===== config.mk =====
export PLATFORM = asap7
export DESIGN_NAME = alu_exec_unit
export DESIGN_NICKNAME = d
export VERILOG_FILES = /design/src/rtl/alu_exec_unit.sv
export SDC_FILE = /design/constraint.sdc
export NUM_CORES = 1
export LEC_CHECK = 0
export ABC_CLOCK_PERIOD_IN_PS = 480
export BUFFER_PORTS_ARGS = -buffer_cell BUFx2_ASAP7_75t_R
export CAP_MARGIN = 20
export CORE_MARGIN = 1
export CORE_UTILIZATION = 60
export CORNER = BC
export CTS_BUF_LIST = BUFx4_ASAP7_75t_R
export DETAILED_ROUTE_END_ITERATION = 12
export HOLD_SLACK_MARGIN = 2.0
export PLACE_DENSITY = 0.81
export SLEW_MARGIN = 20
export SYNTH_ARGS = -nofsm -noshare
export SYNTH_HDL_FRONTEND = slang
export SYNTH_SLANG_ARGS = --single-unit

===== constraint.sdc =====
# times in ps, capacitances in fF
create_clock -name clk -period 480 [get_ports clk]
set_input_delay 0 -clock clk [delete_from_list [all_inputs] [get_ports clk]]
set_output_delay 0 -clock clk [all_outputs]
set_load 2 [all_outputs]

===== src/rtl/alu_exec_unit.sv =====
// alu_exec_unit: iterative execute stage. Logic and arithmetic ops finish in
// one cycle. Shifts run serially, one bit per cycle. Requests arrive and
// results leave through valid/ready handshakes.
//
// Handshake semantics: a transfer happens on a rising edge where valid and
// ready are both high. in_ready depends on state only (high in IDLE).
// out_valid stays high, with result/zero/overflow held stable, until the edge
// where out_ready is high. flush overrides both handshakes on any edge.
module alu_exec_unit #(
  parameter int WIDTH   = 64,
  parameter int SHAMT_W = 6
) (
  input  logic             clk,
  input  logic             rst_n,
  input  logic             flush,
  input  logic             in_valid,
  output logic             in_ready,
  input  logic [3:0]       operation,
  input  logic [WIDTH-1:0] op_a,
  input  logic [WIDTH-1:0] op_b,
  output logic             out_valid,
  input  logic             out_ready,
  output logic [WIDTH-1:0] result,
  output logic             zero,
  output logic             overflow,
  output logic [1:0]       dbg_state
);

  localparam logic [3:0] OP_AND = 4'b0000;
  localparam logic [3:0] OP_OR  = 4'b0001;
  localparam logic [3:0] OP_ADD = 4'b0010;
  localparam logic [3:0] OP_SUB = 4'b0011;
  localparam logic [3:0] OP_XOR = 4'b0100;
  localparam logic [3:0] OP_SLL = 4'b0101;
  localparam logic [3:0] OP_SRL = 4'b0110;

  localparam logic [SHAMT_W-1:0] CNT_ONE = {{(SHAMT_W-1){1'b0}}, 1'b1};

  typedef enum logic [1:0] {
    S_IDLE  = 2'd0,
    S_SHIFT = 2'd1,
    S_DONE  = 2'd2
  } state_t;

  state_t             state_q, state_d;
  logic [WIDTH-1:0]   shreg_q, shreg_d;
  logic [SHAMT_W-1:0] cnt_q, cnt_d;
  logic               left_q, left_d;
  logic [WIDTH-1:0]   result_q, result_d;
  logic               zero_q, zero_d;
  logic               ovf_q, ovf_d;

  logic [WIDTH-1:0]   sum, diff, alu_res, shifted;
  logic [SHAMT_W-1:0] amt;
  logic               is_shift, alu_ovf;

  assign amt      = op_b[SHAMT_W-1:0];
  assign is_shift = (operation == OP_SLL) || (operation == OP_SRL);
  assign sum      = op_a + op_b;
  assign diff     = op_a - op_b;
  assign shifted  = left_q ? (shreg_q << 1) : (shreg_q >> 1);

  // Single-cycle datapath; a zero-amount shift simply passes op_a through.
  always_comb begin
    alu_res = sum;
    alu_ovf = 1'b0;
    case (operation)
      OP_AND: alu_res = op_a & op_b;
      OP_OR:  alu_res = op_a | op_b;
      OP_XOR: alu_res = op_a ^ op_b;
      OP_SLL,
      OP_SRL: alu_res = op_a;
      OP_SUB: begin
        alu_res = diff;
        alu_ovf = (op_a[WIDTH-1] != op_b[WIDTH-1]) && (diff[WIDTH-1] != op_a[WIDTH-1]);
      end
      default: begin
        alu_res = sum;
        alu_ovf = (op_a[WIDTH-1] == op_b[WIDTH-1]) && (sum[WIDTH-1] != op_a[WIDTH-1]);
      end
    endcase
  end

  // Next-state and datapath-register update; flush wins over accept/consume.
  always_comb begin
    state_d  = state_q;
    shreg_d  = shreg_q;
    cnt_d    = cnt_q;
    left_d   = left_q;
    result_d = result_q;
    zero_d   = zero_q;
    ovf_d    = ovf_q;
    case (state_q)
      S_IDLE: begin
        if (!flush && in_valid) begin
          if (is_shift && (amt != '0)) begin
            shreg_d = op_a;
            cnt_d   = amt;
            left_d  = (operation == OP_SLL);
            state_d = S_SHIFT;
          end else begin
            result_d = alu_res;
            zero_d   = (alu_res == '0);
            ovf_d    = alu_ovf;
            state_d  = S_DONE;
          end
        end
      end
      S_SHIFT: begin
        if (flush) begin
          cnt_d   = '0;
          state_d = S_IDLE;
        end else begin
          shreg_d = shifted;
          cnt_d   = cnt_q - CNT_ONE;
          if (cnt_q == CNT_ONE) begin
            result_d = shifted;
            zero_d   = (shifted == '0);
            ovf_d    = 1'b0;
            state_d  = S_DONE;
          end
        end
      end
      S_DONE: begin
        if (flush || out_ready) state_d = S_IDLE;
      end
      default: state_d = S_IDLE;
    endcase
  end

  // State and datapath registers with asynchronous active-low reset.
  always_ff @(posedge clk or negedge rst_n) begin
    if (!rst_n) begin
      state_q  <= S_IDLE;
      shreg_q  <= '0;
      cnt_q    <= '0;
      left_q   <= 1'b0;
      result_q <= '0;
      zero_q   <= 1'b0;
      ovf_q    <= 1'b0;
    end else begin
      state_q  <= state_d;
      shreg_q  <= shreg_d;
      cnt_q    <= cnt_d;
      left_q   <= left_d;
      result_q <= result_d;
      zero_q   <= zero_d;
      ovf_q    <= ovf_d;
    end
  end

  assign in_ready  = (state_q == S_IDLE);
  assign out_valid = (state_q == S_DONE);
  assign result    = result_q;
  assign zero      = zero_q;
  assign overflow  = ovf_q;
  assign dbg_state = state_q;

endmodule

======== Yosys cells after proc, flatten, opt, wreduce, memory -nomap -nowiden ========
Index checks and enable logic that the tools add are counted.
cells by class
  add/subtract/negate cells ............... 3
  equality and inequality tests ........... 19
  muxes and demuxes ....................... 32
  bitwise gates (word level) .............. 3
  reduce and logical (&&, ||, !) cells .... 20
operators by type and width
  kind                                                   count
  two-way mux 64 bit                                     8
  one-hot mux 64 bit (5 select lines)                    1
  one-hot mux 64 bit (2 select lines)                    2
  zero test 64 bit                                       2
  adder 64 bit                                           1
  bitwise AND 64 bit                                     1
  OR 64 bit                                              1
  subtractor 64 bit                                      1
  bitwise XOR 64 bit                                     1
  two-way mux 6 bit                                      3
  == test 4 x 3 -> 1 bit, second input constant          3
  one-hot mux 6 bit (2 select lines)                     1
  two-way mux 2 bit                                      5
  AND reduction 3 bit                                    3
  two-way mux 1 bit                                      8
  == test 6 x 1 -> 1 bit, second input constant          1
  inequality test 2 x 1 -> 1 bit, second input constant  3
  inequality test 2 bit, second input constant           3
  one-hot mux 1 bit (2 select lines)                     3
  one-hot mux 2 bit (3 select lines)                     1
  nonzero test 6 bit                                     1
  subtractor 6 x 1 -> 6 bit, second input constant       1
  AND reduction 5 bit                                    1
  OR reduction 5 bit                                     1
  15 further kinds                                       21
storage, ports and cells
  flip-flop bits (word level) ............. 139
  input bits .............................. 137
  output and inout bits ................... 70
  logic and storage cells ................. 84

======== Longest topological paths before layout ========
Gate-level depths: netlist of run 1.
  depth after elaboration ................. 7
  mapped depth ............................ 18

======== Worst setup path before layout of run 1 ========
Ideal clock, no wire load.
  kind .................................... input to register
  start ................................... input op_a[0]
  end ..................................... register zero_q, in the netlist zero
  setup time .............................. 15.4 ps
  arrival time ............................ 391.2 ps
  required time ........................... 464.6 ps
  setup slack ............................. 73.4 ps
  stages on the path ...................... 17
  buffers on the path ..................... 1
  path through ............................ BUFx2 > AND2x2 > FAx1 > INVx1 > MAJx2 > OA211x2 > OR3x1 > AO21x1 > XNOR2x2 > AO222x2 > OR5x1 > OR5x1 > OR5x1 > OR5x1 > OR4x1 > OR5x1 > AOI22x1
on the way
  cells in the longest elaborated chain, start to end .. 6
  elaborated cells between the ends (all ways) .. 10
  those cells by class .................... add/sub: 2; mux: 4; bitwise: 3; reduce/logical: 1
RTL lines
  item                                     RTL line  source
  start, declared                          19        input logic [WIDTH-1:0] op_a,
  adder 64 bit (tied with other cells)     59        assign sum = op_a + op_b;
  one-hot mux 64 bit (5 select lines) (*)  67        case (operation)
  zero test 64 bit (*)                     103       zero_d = (alu_res == '0);
  two-way mux 1 bit (*)                    96        if (is_shift && (amt != '0)) begin
  two-way mux 1 bit (*)                    95        if (!flush && in_valid) begin
  one-hot mux 1 bit (2 select lines) (*)   93        case (state_q)
  end signal, assigned                     147       zero_q <= zero_d;
  end, declared                            50        logic zero_q, zero_d;
Every way passes the cells marked *; elsewhere a longest branch is shown, timed or not. The select of a mux whose other input is x is not followed.
A chain may end at the register's enable or synchronous reset.

======== Worst setup path in the final report of run 1 ========
  start ................................... register state_q[0], in the netlist dbg_state[0]
  end ..................................... register zero_q, in the netlist zero
on the way
  cells in the longest elaborated chain, start to end .. 3
  elaborated cells between the ends (all ways) .. 9
  those cells by class .................... eq/ne: 5; mux: 1; reduce/logical: 3
RTL lines
  item                                                       RTL line  source
  start, declared                                            45        state_t state_q, state_d;
  start signal, assigned                                     142       state_q <= state_d;
  == test 2 x 1 -> 1 bit or zero test 2 bit (tied branches)  93
  inequality test 2 bit (no line) (tied with other cells)    -
  AND reduction 5 bit (no line)                              -
Parallel ways exist; a longest one is shown, timed or not.

==> results of run 1 <==
synth_stat cells, drive strengths merged:
library cell  instances  area [um2]
OA222                 2       0.350
MAJ                  98        12.9
OA221                 1       0.233
AO21                442        38.7
AOI21               102        11.9
TIEHI                 1      0.0437
AND5                 12        1.40
FA                    2       0.408
AO221                69        10.1
OAI22                39        5.69
OR4                  32        3.27
INV                 252        11.0
NAND2               143        12.5
DFFASRHQN           139        52.7
OR3                  51        4.46
AOI221                9        1.84
OAI21                37        4.32
AOI22                12        1.75
AOI211               16        2.80
OR2                  78        6.82
AO211                 6        1.40
BUF                 256        18.8
AO222                41        7.17
XOR2                 63        10.1
NOR3                  4       0.642
AND3                130        11.4
OA33                  2       0.292
AO31                 35        8.16
OA31                  6        1.31
OA211                97        11.3
AND4                 75        7.65
OA21                143        14.6
OA22                  3       0.437
XNOR2               151        24.3
NOR2                 54        4.72
AO22                 72        9.45
NAND3                10        1.60
AO32                 32        3.73
OR5                  12        1.40
AND2                361        31.6
cell families (layout without fill, tap and decap cells):
logic type,after synthesis,count (layout),synth area share
xor+xnor,214,214,0.0973
compound gates,1166,1166,0.384
buf+inv,508,643,0.0845
flops,139,139,0.149
fa+ha+maj,100,100,0.0376
simple gates,962,962,0.248
other cells,1,139,0.000124
metrics by stage:
stage	setup slack (ps)	util	std cells
2_1_floorplan	73.4	-	3228
3_3_place_gp	47.4	0.625	3384
3_5_place_dp	44.6	0.625	3384
4_1_cts	70.3	0.646	3538
5_1_grt	59.8	0.647	3541
6_report	67.9	0.647	3541
area by class of cell:
| type | instances | area, um2 | share of cell area |
|---|---|---|---|
| sequential | 139 | 52.7 | 0.140 |
| clock inverter | 13 | 0.977 | 0.00260 |
| tie | 139 | 6.08 | 0.0162 |
| tap | 178 | 5.19 | 0.0138 |
| timing repair buffer | 359 | 27.4 | 0.0730 |
| clock buffer | 19 | 1.94 | 0.00516 |
| inverter | 252 | 11.0 | 0.0293 |
| multi-input combinational | 2442 | 271 | 0.720 |
registers in the layout, indices dropped and copies added, names as in the netlist:
| name | cells |
|---|---|
| zero | 1 |
| cnt_q | 6 |
| result | 64 |
| overflow | 1 |
| left_q | 1 |
| dbg_state | 2 |
| shreg_q | 64 |
how the worst max path moves through the flow:
stage	start	to	slack (ps)	cells past startpoint
2_1_floorplan	op_a[0]	zero	73	17
3_3_place_gp	op_a[0]	zero	47	17
3_5_place_dp	op_a[0]	zero	45	17
4_1_cts	dbg_state[0]	zero	70	12
5_1_grt	dbg_state[0]	zero	60	12
6_report	dbg_state[0]	zero	68	12
routing by layer:
metal / vias up / global-route usage / wire (um)
M2: 17400 / 0.419 / 3270
M6: 0 / 0 / 21
M3: 3665 / 0.356 / 5100
M1: 11500 / - / -
M7: - / 0 / 0
M5: 12 / 0.0497 / 460
M4: 410 / 0.0914 / 2380
tightest hold or removal path, stage by stage:
cell and delay [ps]:
BUFx2 10, BUFx2 18, BUFx2 17, AO21x1 14
OA21x2 16
power by group:
| group | internal [mW] | switching [mW] |
|---|---|---|
| clock network | 0.107 | 0.171 |
| logic | 0.882 | 0.937 |
| registers | 0.644 | 0.154 |
| total | 1.63 | 1.26 |
==> metrics.txt, run 1 <==
# TYPE chip_impl_metric gauge
chip_impl_info{name="run_status",value="finished, final reports clean"} 1
chip_impl_info{name="unrepaired_setup_endpoints_after_global_routing",value="no"} 1
chip_impl_info{name="timing.rr.end",value="zero"} 1
chip_impl_metric{name="initialDrtViolationCount",unit=""} 1098
chip_impl_metric{name="drt_pass_1_iters",unit=""} 7
chip_impl_metric{name="static-leakage-power",unit="nW"} 231
chip_impl_metric{name="pin_count",unit=""} 207
chip_impl_metric{name="worst-endpoint-required",unit="ps"} 521
chip_impl_metric{name="floorplan.initialDensity",unit=""} 0.607
chip_impl_metric{name="num_vias",unit=""} 33100
chip_impl_metric{name="clkTransAtPathRegs",unit="ps"} 18
chip_impl_metric{name="power_density",unit="mW/mm2"} 7700
chip_impl_metric{name="timing.hold.ws",unit="ps"} 4.68
chip_impl_info{name="layout.cells.most_common_list",value="AO21x1, AND2x2, BUFx2, INVx1, XNOR2x2"} 1
chip_impl_metric{name="synth_area_per_cell",unit="um2"} 0.114
chip_impl_metric{name="final.period_utilization",unit=""} 0.859
chip_impl_metric{name="max-slew-margin-rel",unit=""} 0.262
chip_impl_metric{name="detailed_place_hpwl",unit="um"} 8970
chip_impl_metric{name="clock_insertion_delay_at_the_later_pin_of_the_skew_report",unit="ps"} 59
chip_impl_metric{name="post_layout_nets",unit=""} 3489
chip_impl_info{name="worstHoldPathType",value="input port to register"} 1
chip_impl_metric{name="wire_length_of_the_first_global_routing_pass",unit="um"} 16300
chip_impl_info{name="timing.critical_path.to_type",value="register"} 1
chip_impl_info{name="slowest_stage",value="DFFASRHQNx1"} 1
chip_impl_metric{name="grt_usage",unit=""} 0.187
chip_impl_metric{name="netlist-cell-type-count",unit=""} 43
chip_impl_info{name="hold_sp",value="op_a[61]"} 1
chip_impl_metric{name="hold_violation_count_in_the_final_report",unit=""} 0
chip_impl_metric{name="critical_path.max_fanout",unit=""} 6
chip_impl_metric{name="worstHoldPathCells",unit=""} 5
chip_impl_metric{name="cp.arrival",unit="ps"} 453
chip_impl_metric{name="tritoncts.num_buffers",unit=""} 17
chip_impl_metric{name="route.detailed.vias_per_inst",unit=""} 9.33
chip_impl_info{name="mostFrequentLayoutCell",value="AO21x1"} 1
chip_impl_metric{name="synth.yosys.seq_area_share",unit=""} 0.149
chip_impl_metric{name="floorplan.die_area",unit="um2"} 690
chip_impl_metric{name="fp.dieH",unit="um"} 26.3
chip_impl_metric{name="cts_post_setup_buffers_inserted",unit=""} 0
chip_impl_metric{name="setup_viol_count_final",unit=""} 0
chip_impl_metric{name="grt.overflow.total",unit=""} 0
chip_impl_metric{name="drc",unit=""} 0
chip_impl_metric{name="detail_route.wirelength",unit="um"} 11200
chip_impl_metric{name="critical_path.n_buffers_inverters",unit=""} 1
chip_impl_metric{name="layout-drive-gt1-share",unit=""} 0.439
chip_impl_metric{name="critPathMaxStageDelay",unit="ps"} 56
chip_impl_metric{name="flow.area_growth_from_synthesis",unit="%"} 6.48
chip_impl_metric{name="finalWorstPathRequiredPeriod",unit="ps"} 412
chip_impl_metric{name="yosys_register_bits",unit=""} 139
chip_impl_metric{name="mappedNetlistArea",unit="um2"} 353
chip_impl_metric{name="postSynthCellCount",unit=""} 3090
chip_impl_metric{name="postCtsResizedCells",unit=""} 0
chip_impl_metric{name="postLayoutCellArea",unit="um2"} 376
chip_impl_metric{name="grt_start_max_net_pins",unit=""} 92
chip_impl_metric{name="via_count_of_the_first_global_routing_pass",unit=""} 28400
chip_impl_metric{name="core_region",unit="um2"} 581
chip_impl_metric{name="gpl.final_weighted_congestion",unit=""} 0.691
chip_impl_metric{name="holdBufCountCts",unit=""} 122
chip_impl_metric{name="rr_worst_depth",unit=""} 12
chip_impl_info{name="setup.worst_path.start_class",value="register"} 1
chip_impl_metric{name="vdd_drop_max",unit="mV"} 2.97
chip_impl_metric{name="fmax",unit="MHz"} 2430
chip_impl_metric{name="n_fill_cell",unit=""} 3196
chip_impl_metric{name="fp-row-count",unit=""} 89
chip_impl_metric{name="clock-skew-final",unit="ps"} 5.18
chip_impl_info{name="cpLargestDelayFamily",value="simple AND/OR/NAND/NOR gates"} 1
chip_impl_metric{name="htreeDepth",unit=""} 4
chip_impl_info{name="tritoncts",value="built"} 1
chip_impl_metric{name="report.power.total",unit="mW"} 2.90
chip_impl_metric{name="final_antenna_net_count",unit=""} 0
chip_impl_info{name="crit_path_cell_trace",value="INVx1, AND2x2, AO221x1, AO221x1, OR5x1, OR5x1, OR5x1, OR5x1, OR5x1, OR4x1, OR5x1, AOI22x1"} 1
chip_impl_metric{name="wl_per_cell",unit="um"} 3.17
chip_impl_metric{name="number_of_diodes_added_for_antenna_fixing",unit=""} 0
chip_impl_metric{name="clk_path_buf_depth",unit=""} 2
chip_impl_metric{name="buffer_ports.inserted",unit=""} 206
chip_impl_metric{name="max_cap_violations",unit=""} 0
chip_impl_info{name="timing.setup.critical_path_class",value="register to register"} 1
chip_impl_metric{name="post_dp_cell_area",unit="um2"} 364
chip_impl_info{name="hold_ep",value="shreg_q[61]"} 1
chip_impl_metric{name="synth-warning-count",unit=""} 1
chip_impl_metric{name="fin_setup_tns",unit="ps"} 0
chip_impl_metric{name="slew_viol_final",unit=""} 0
chip_impl_info{name="ctsRootBufferMaster",value="BUFx4"} 1
chip_impl_metric{name="worst_tran_pin_value",unit="ps"} 236
chip_impl_info{name="worst_r2r_startpoint",value="dbg_state[0]"} 1
chip_impl_info{name="path_common_cell",value="OR5x1"} 1
chip_impl_metric{name="die_x",unit="um"} 26.3
chip_impl_metric{name="r2r_slack",unit="ps"} 68
chip_impl_metric{name="clk_sinks",unit=""} 139
No activity file was read; power rests on OpenSTA's default activity.
==> inputs of run 2 (changes only) <==
--- a/config.mk
+++ b/config.mk
@@ -6,15 +6,15 @@
 export NUM_CORES = 1
 export LEC_CHECK = 0
 export ABC_CLOCK_PERIOD_IN_PS = 480
-export BUFFER_PORTS_ARGS = -buffer_cell BUFx2_ASAP7_75t_R
 export CAP_MARGIN = 20
 export CORE_MARGIN = 1
 export CORE_UTILIZATION = 60
 export CORNER = BC
 export CTS_BUF_LIST = BUFx4_ASAP7_75t_R
 export DETAILED_ROUTE_END_ITERATION = 12
+export DONT_BUFFER_PORTS = 1
 export HOLD_SLACK_MARGIN = 2.0
-export PLACE_DENSITY = 0.81
+export PLACE_DENSITY = 0.78
 export SLEW_MARGIN = 20
 export SYNTH_ARGS = -nofsm -noshare
 export SYNTH_HDL_FRONTEND = slang
==> metrics.txt, run 2 (synthesis gave the netlist of run 1 again) <==
# TYPE chip_impl_metric gauge
chip_impl_info{name="run_status",value="finished, final reports clean"} 1
chip_impl_metric{name="initialDrtViolationCount",unit=""} 1154
chip_impl_metric{name="final_antenna_net_count",unit=""} 0
chip_impl_info{name="timing.critical_path.to_type",value="register"} 1
chip_impl_metric{name="grt.overflow.total",unit=""} 0
chip_impl_info{name="worstHoldPathType",value="input port to register"} 1
chip_impl_metric{name="clock-skew-final",unit="ps"} 4.75
chip_impl_info{name="mostFrequentLayoutCell",value="AO21x1"} 1
chip_impl_metric{name="drt_pass_1_iters",unit=""} 4
chip_impl_metric{name="htreeDepth",unit=""} 4
chip_impl_metric{name="slew_viol_final",unit=""} 0
chip_impl_metric{name="final.period_utilization",unit=""} 0.868
chip_impl_metric{name="holdBufCountCts",unit=""} 309
chip_impl_metric{name="rr_worst_depth",unit=""} 12
chip_impl_metric{name="critical_path.max_fanout",unit=""} 6
chip_impl_metric{name="floorplan.die_area",unit="um2"} 690
chip_impl_metric{name="fp.dieH",unit="um"} 26.3
chip_impl_info{name="hold_sp",value="op_a[29]"} 1
chip_impl_metric{name="static-leakage-power",unit="nW"} 231
chip_impl_metric{name="clock_insertion_delay_at_the_later_pin_of_the_skew_report",unit="ps"} 58
chip_impl_metric{name="vdd_drop_max",unit="mV"} 3.37
chip_impl_metric{name="post_layout_nets",unit=""} 3466
chip_impl_metric{name="clk_sinks",unit=""} 139
chip_impl_info{name="timing.rr.end",value="zero"} 1
chip_impl_metric{name="gpl.final_weighted_congestion",unit=""} 0.711
chip_impl_info{name="ctsRootBufferMaster",value="BUFx4"} 1
chip_impl_metric{name="number_of_diodes_added_for_antenna_fixing",unit=""} 0
chip_impl_metric{name="grt_usage",unit=""} 0.195
chip_impl_metric{name="power_density",unit="mW/mm2"} 7530
chip_impl_metric{name="fp-row-count",unit=""} 89
chip_impl_metric{name="cts_post_setup_buffers_inserted",unit=""} 0
chip_impl_metric{name="cp.arrival",unit="ps"} 458
chip_impl_metric{name="m4_length",unit="um"} 2640
chip_impl_metric{name="worstHoldPathCells",unit=""} 5
chip_impl_metric{name="clkTransAtPathRegs",unit="ps"} 19
chip_impl_info{name="layout.cells.most_common_list",value="AO21x1, AND2x2, BUFx2, INVx1, XNOR2x2"} 1
chip_impl_metric{name="wl_per_cell",unit="um"} 3.34
chip_impl_metric{name="buffer_ports.inserted",unit=""} 0
chip_impl_metric{name="floorplan.initialDensity",unit=""} 0.607
chip_impl_metric{name="worst-endpoint-required",unit="ps"} 522
chip_impl_metric{name="layout-drive-gt1-share",unit=""} 0.436
chip_impl_metric{name="max-slew-margin-rel",unit=""} 0.316
chip_impl_metric{name="via_count_of_the_first_global_routing_pass",unit=""} 28600
chip_impl_metric{name="r2r_slack",unit="ps"} 63
chip_impl_metric{name="layout.cells.non_filler",unit=""} 3518
chip_impl_metric{name="tritoncts.num_buffers",unit=""} 17
chip_impl_metric{name="fmax",unit="MHz"} 2400
chip_impl_metric{name="pin_count",unit=""} 207
chip_impl_metric{name="setup_viol_count_final",unit=""} 0
chip_impl_info{name="setup.worst_path.start_class",value="register"} 1
chip_impl_metric{name="worst_tran_pin_value",unit="ps"} 219
chip_impl_info{name="worst_r2r_startpoint",value="dbg_state[0]"} 1
chip_impl_info{name="unrepaired_setup_endpoints_after_global_routing",value="no"} 1
chip_impl_metric{name="grt_start_max_net_pins",unit=""} 140
chip_impl_metric{name="max_cap_violations",unit=""} 0
chip_impl_info{name="timing.setup.critical_path_class",value="register to register"} 1
chip_impl_metric{name="hold_violation_count_in_the_final_report",unit=""} 0
chip_impl_metric{name="clk_path_buf_depth",unit=""} 2
chip_impl_metric{name="drc",unit=""} 0
chip_impl_info{name="tritoncts",value="built"} 1
chip_impl_metric{name="detailed_place_hpwl",unit="um"} 8800
chip_impl_metric{name="routed-wl-m3",unit="um"} 5330
chip_impl_metric{name="route.detailed.vias_per_inst",unit=""} 9.64
chip_impl_metric{name="detail_route.wirelength",unit="um"} 11800
chip_impl_metric{name="routedLengthm2",unit="um"} 3310
chip_impl_metric{name="core_region",unit="um2"} 581
chip_impl_info{name="hold_ep",value="result[29]"} 1
chip_impl_metric{name="finalWorstPathRequiredPeriod",unit="ps"} 417
chip_impl_metric{name="fin_setup_tns",unit="ps"} 0
chip_impl_metric{name="flow.area_growth_from_synthesis",unit="%"} 5.92
chip_impl_metric{name="die_x",unit="um"} 26.3
chip_impl_metric{name="wire_length_of_the_first_global_routing_pass",unit="um"} 16900
chip_impl_metric{name="num_vias",unit=""} 33900
chip_impl_metric{name="place.detailed.instances",unit=""} 3168
-- run 2: cell types whose count changed in the layout (fill, tap and decap cells not counted) --
cell | before | now
INVx5 | 2 | 1
INVx3 | 3 | 2
INVx4 | 3 | 4
BUFx8 | 0 | 2
INVx2 | 5 | 8
BUFx3 | 22 | 12
BUFx4 | 19 | 17
BUFx12f | 1 | 0
BUFx6f | 7 | 6
BUFx2 | 328 | 315
-- run 2: critical path, cell delays in order (launching register included) --
cell and delay [ps]:
DFFASRHQNx1 57, INVx1 32, AND2x2 29, AO221x1 23, AO221x1 24, OR5x1 34
OR5x1 34, OR5x1 32, OR5x1 34, OR5x1 30, OR4x1 26, OR5x1 32
AOI22x1 12
-- run 2: how the worst max path moves through the flow --
stage               slack [ps]    to  depth (start not counted)          from
global route                56  zero                         12  dbg_state[0]
detailed placement          65  zero                         14  operation[0]
global placement            67  zero                         14  operation[0]
floorplan                   73  zero                         17       op_a[0]
CTS                         64  zero                         12  dbg_state[0]
finish                      63  zero                         12  dbg_state[0]
-- run 2: through the flow --
step            util  worst slack [ps]  hold WS [ps]  power [mW]  cell area (um2)
4_1_cts        0.642              64.5          2.00        2.77              373
5_1_grt        0.643              55.9          2.03        2.87              374
3_5_place_dp   0.598              65.3         -9.03        2.38              348
3_3_place_gp   0.598              67.1         -9.05        2.36              348
6_report       0.643              63.3          4.20        2.82              374
2_1_floorplan      -              73.4         -16.9        2.26              359
-- run 2: final cells by class --
| type | instances | area, um2 |
|---|---|---|
| clock buffers | 17 | 1.74 |
| repair buffers | 336 | 25.6 |
| fillers | 3120 | 207 |
| inverters | 252 | 11.0 |
| tie cells | 139 | 6.08 |
| well taps | 178 | 5.19 |
| flip-flops and latches | 139 | 52.7 |
| clock inverters | 15 | 1.06 |
| multi-input cells | 2442 | 271 |
-- run 2: report_power, final --
group / switching (mW) / total (mW) / internal (mW) / leakage (nW)
registers: 0.156 / 0.801 / 0.644 / 16.5
logic: 0.873 / 1.74 / 0.870 / 212
clock network: 0.173 / 0.272 / 0.0981 / 2.00
-- run 2: metal layers --
layer / GRT usage / vias up / part of all wire
M3: 0.375 / 4271 / 0.45
M6: 0 / 0 / 0.0026
M7: 0 / - / 0
M1: - / 11500 / -
M5: 0.0433 / 27 / 0.039
M4: 0.0865 / 495 / 0.22
M2: 0.447 / 17600 / 0.28
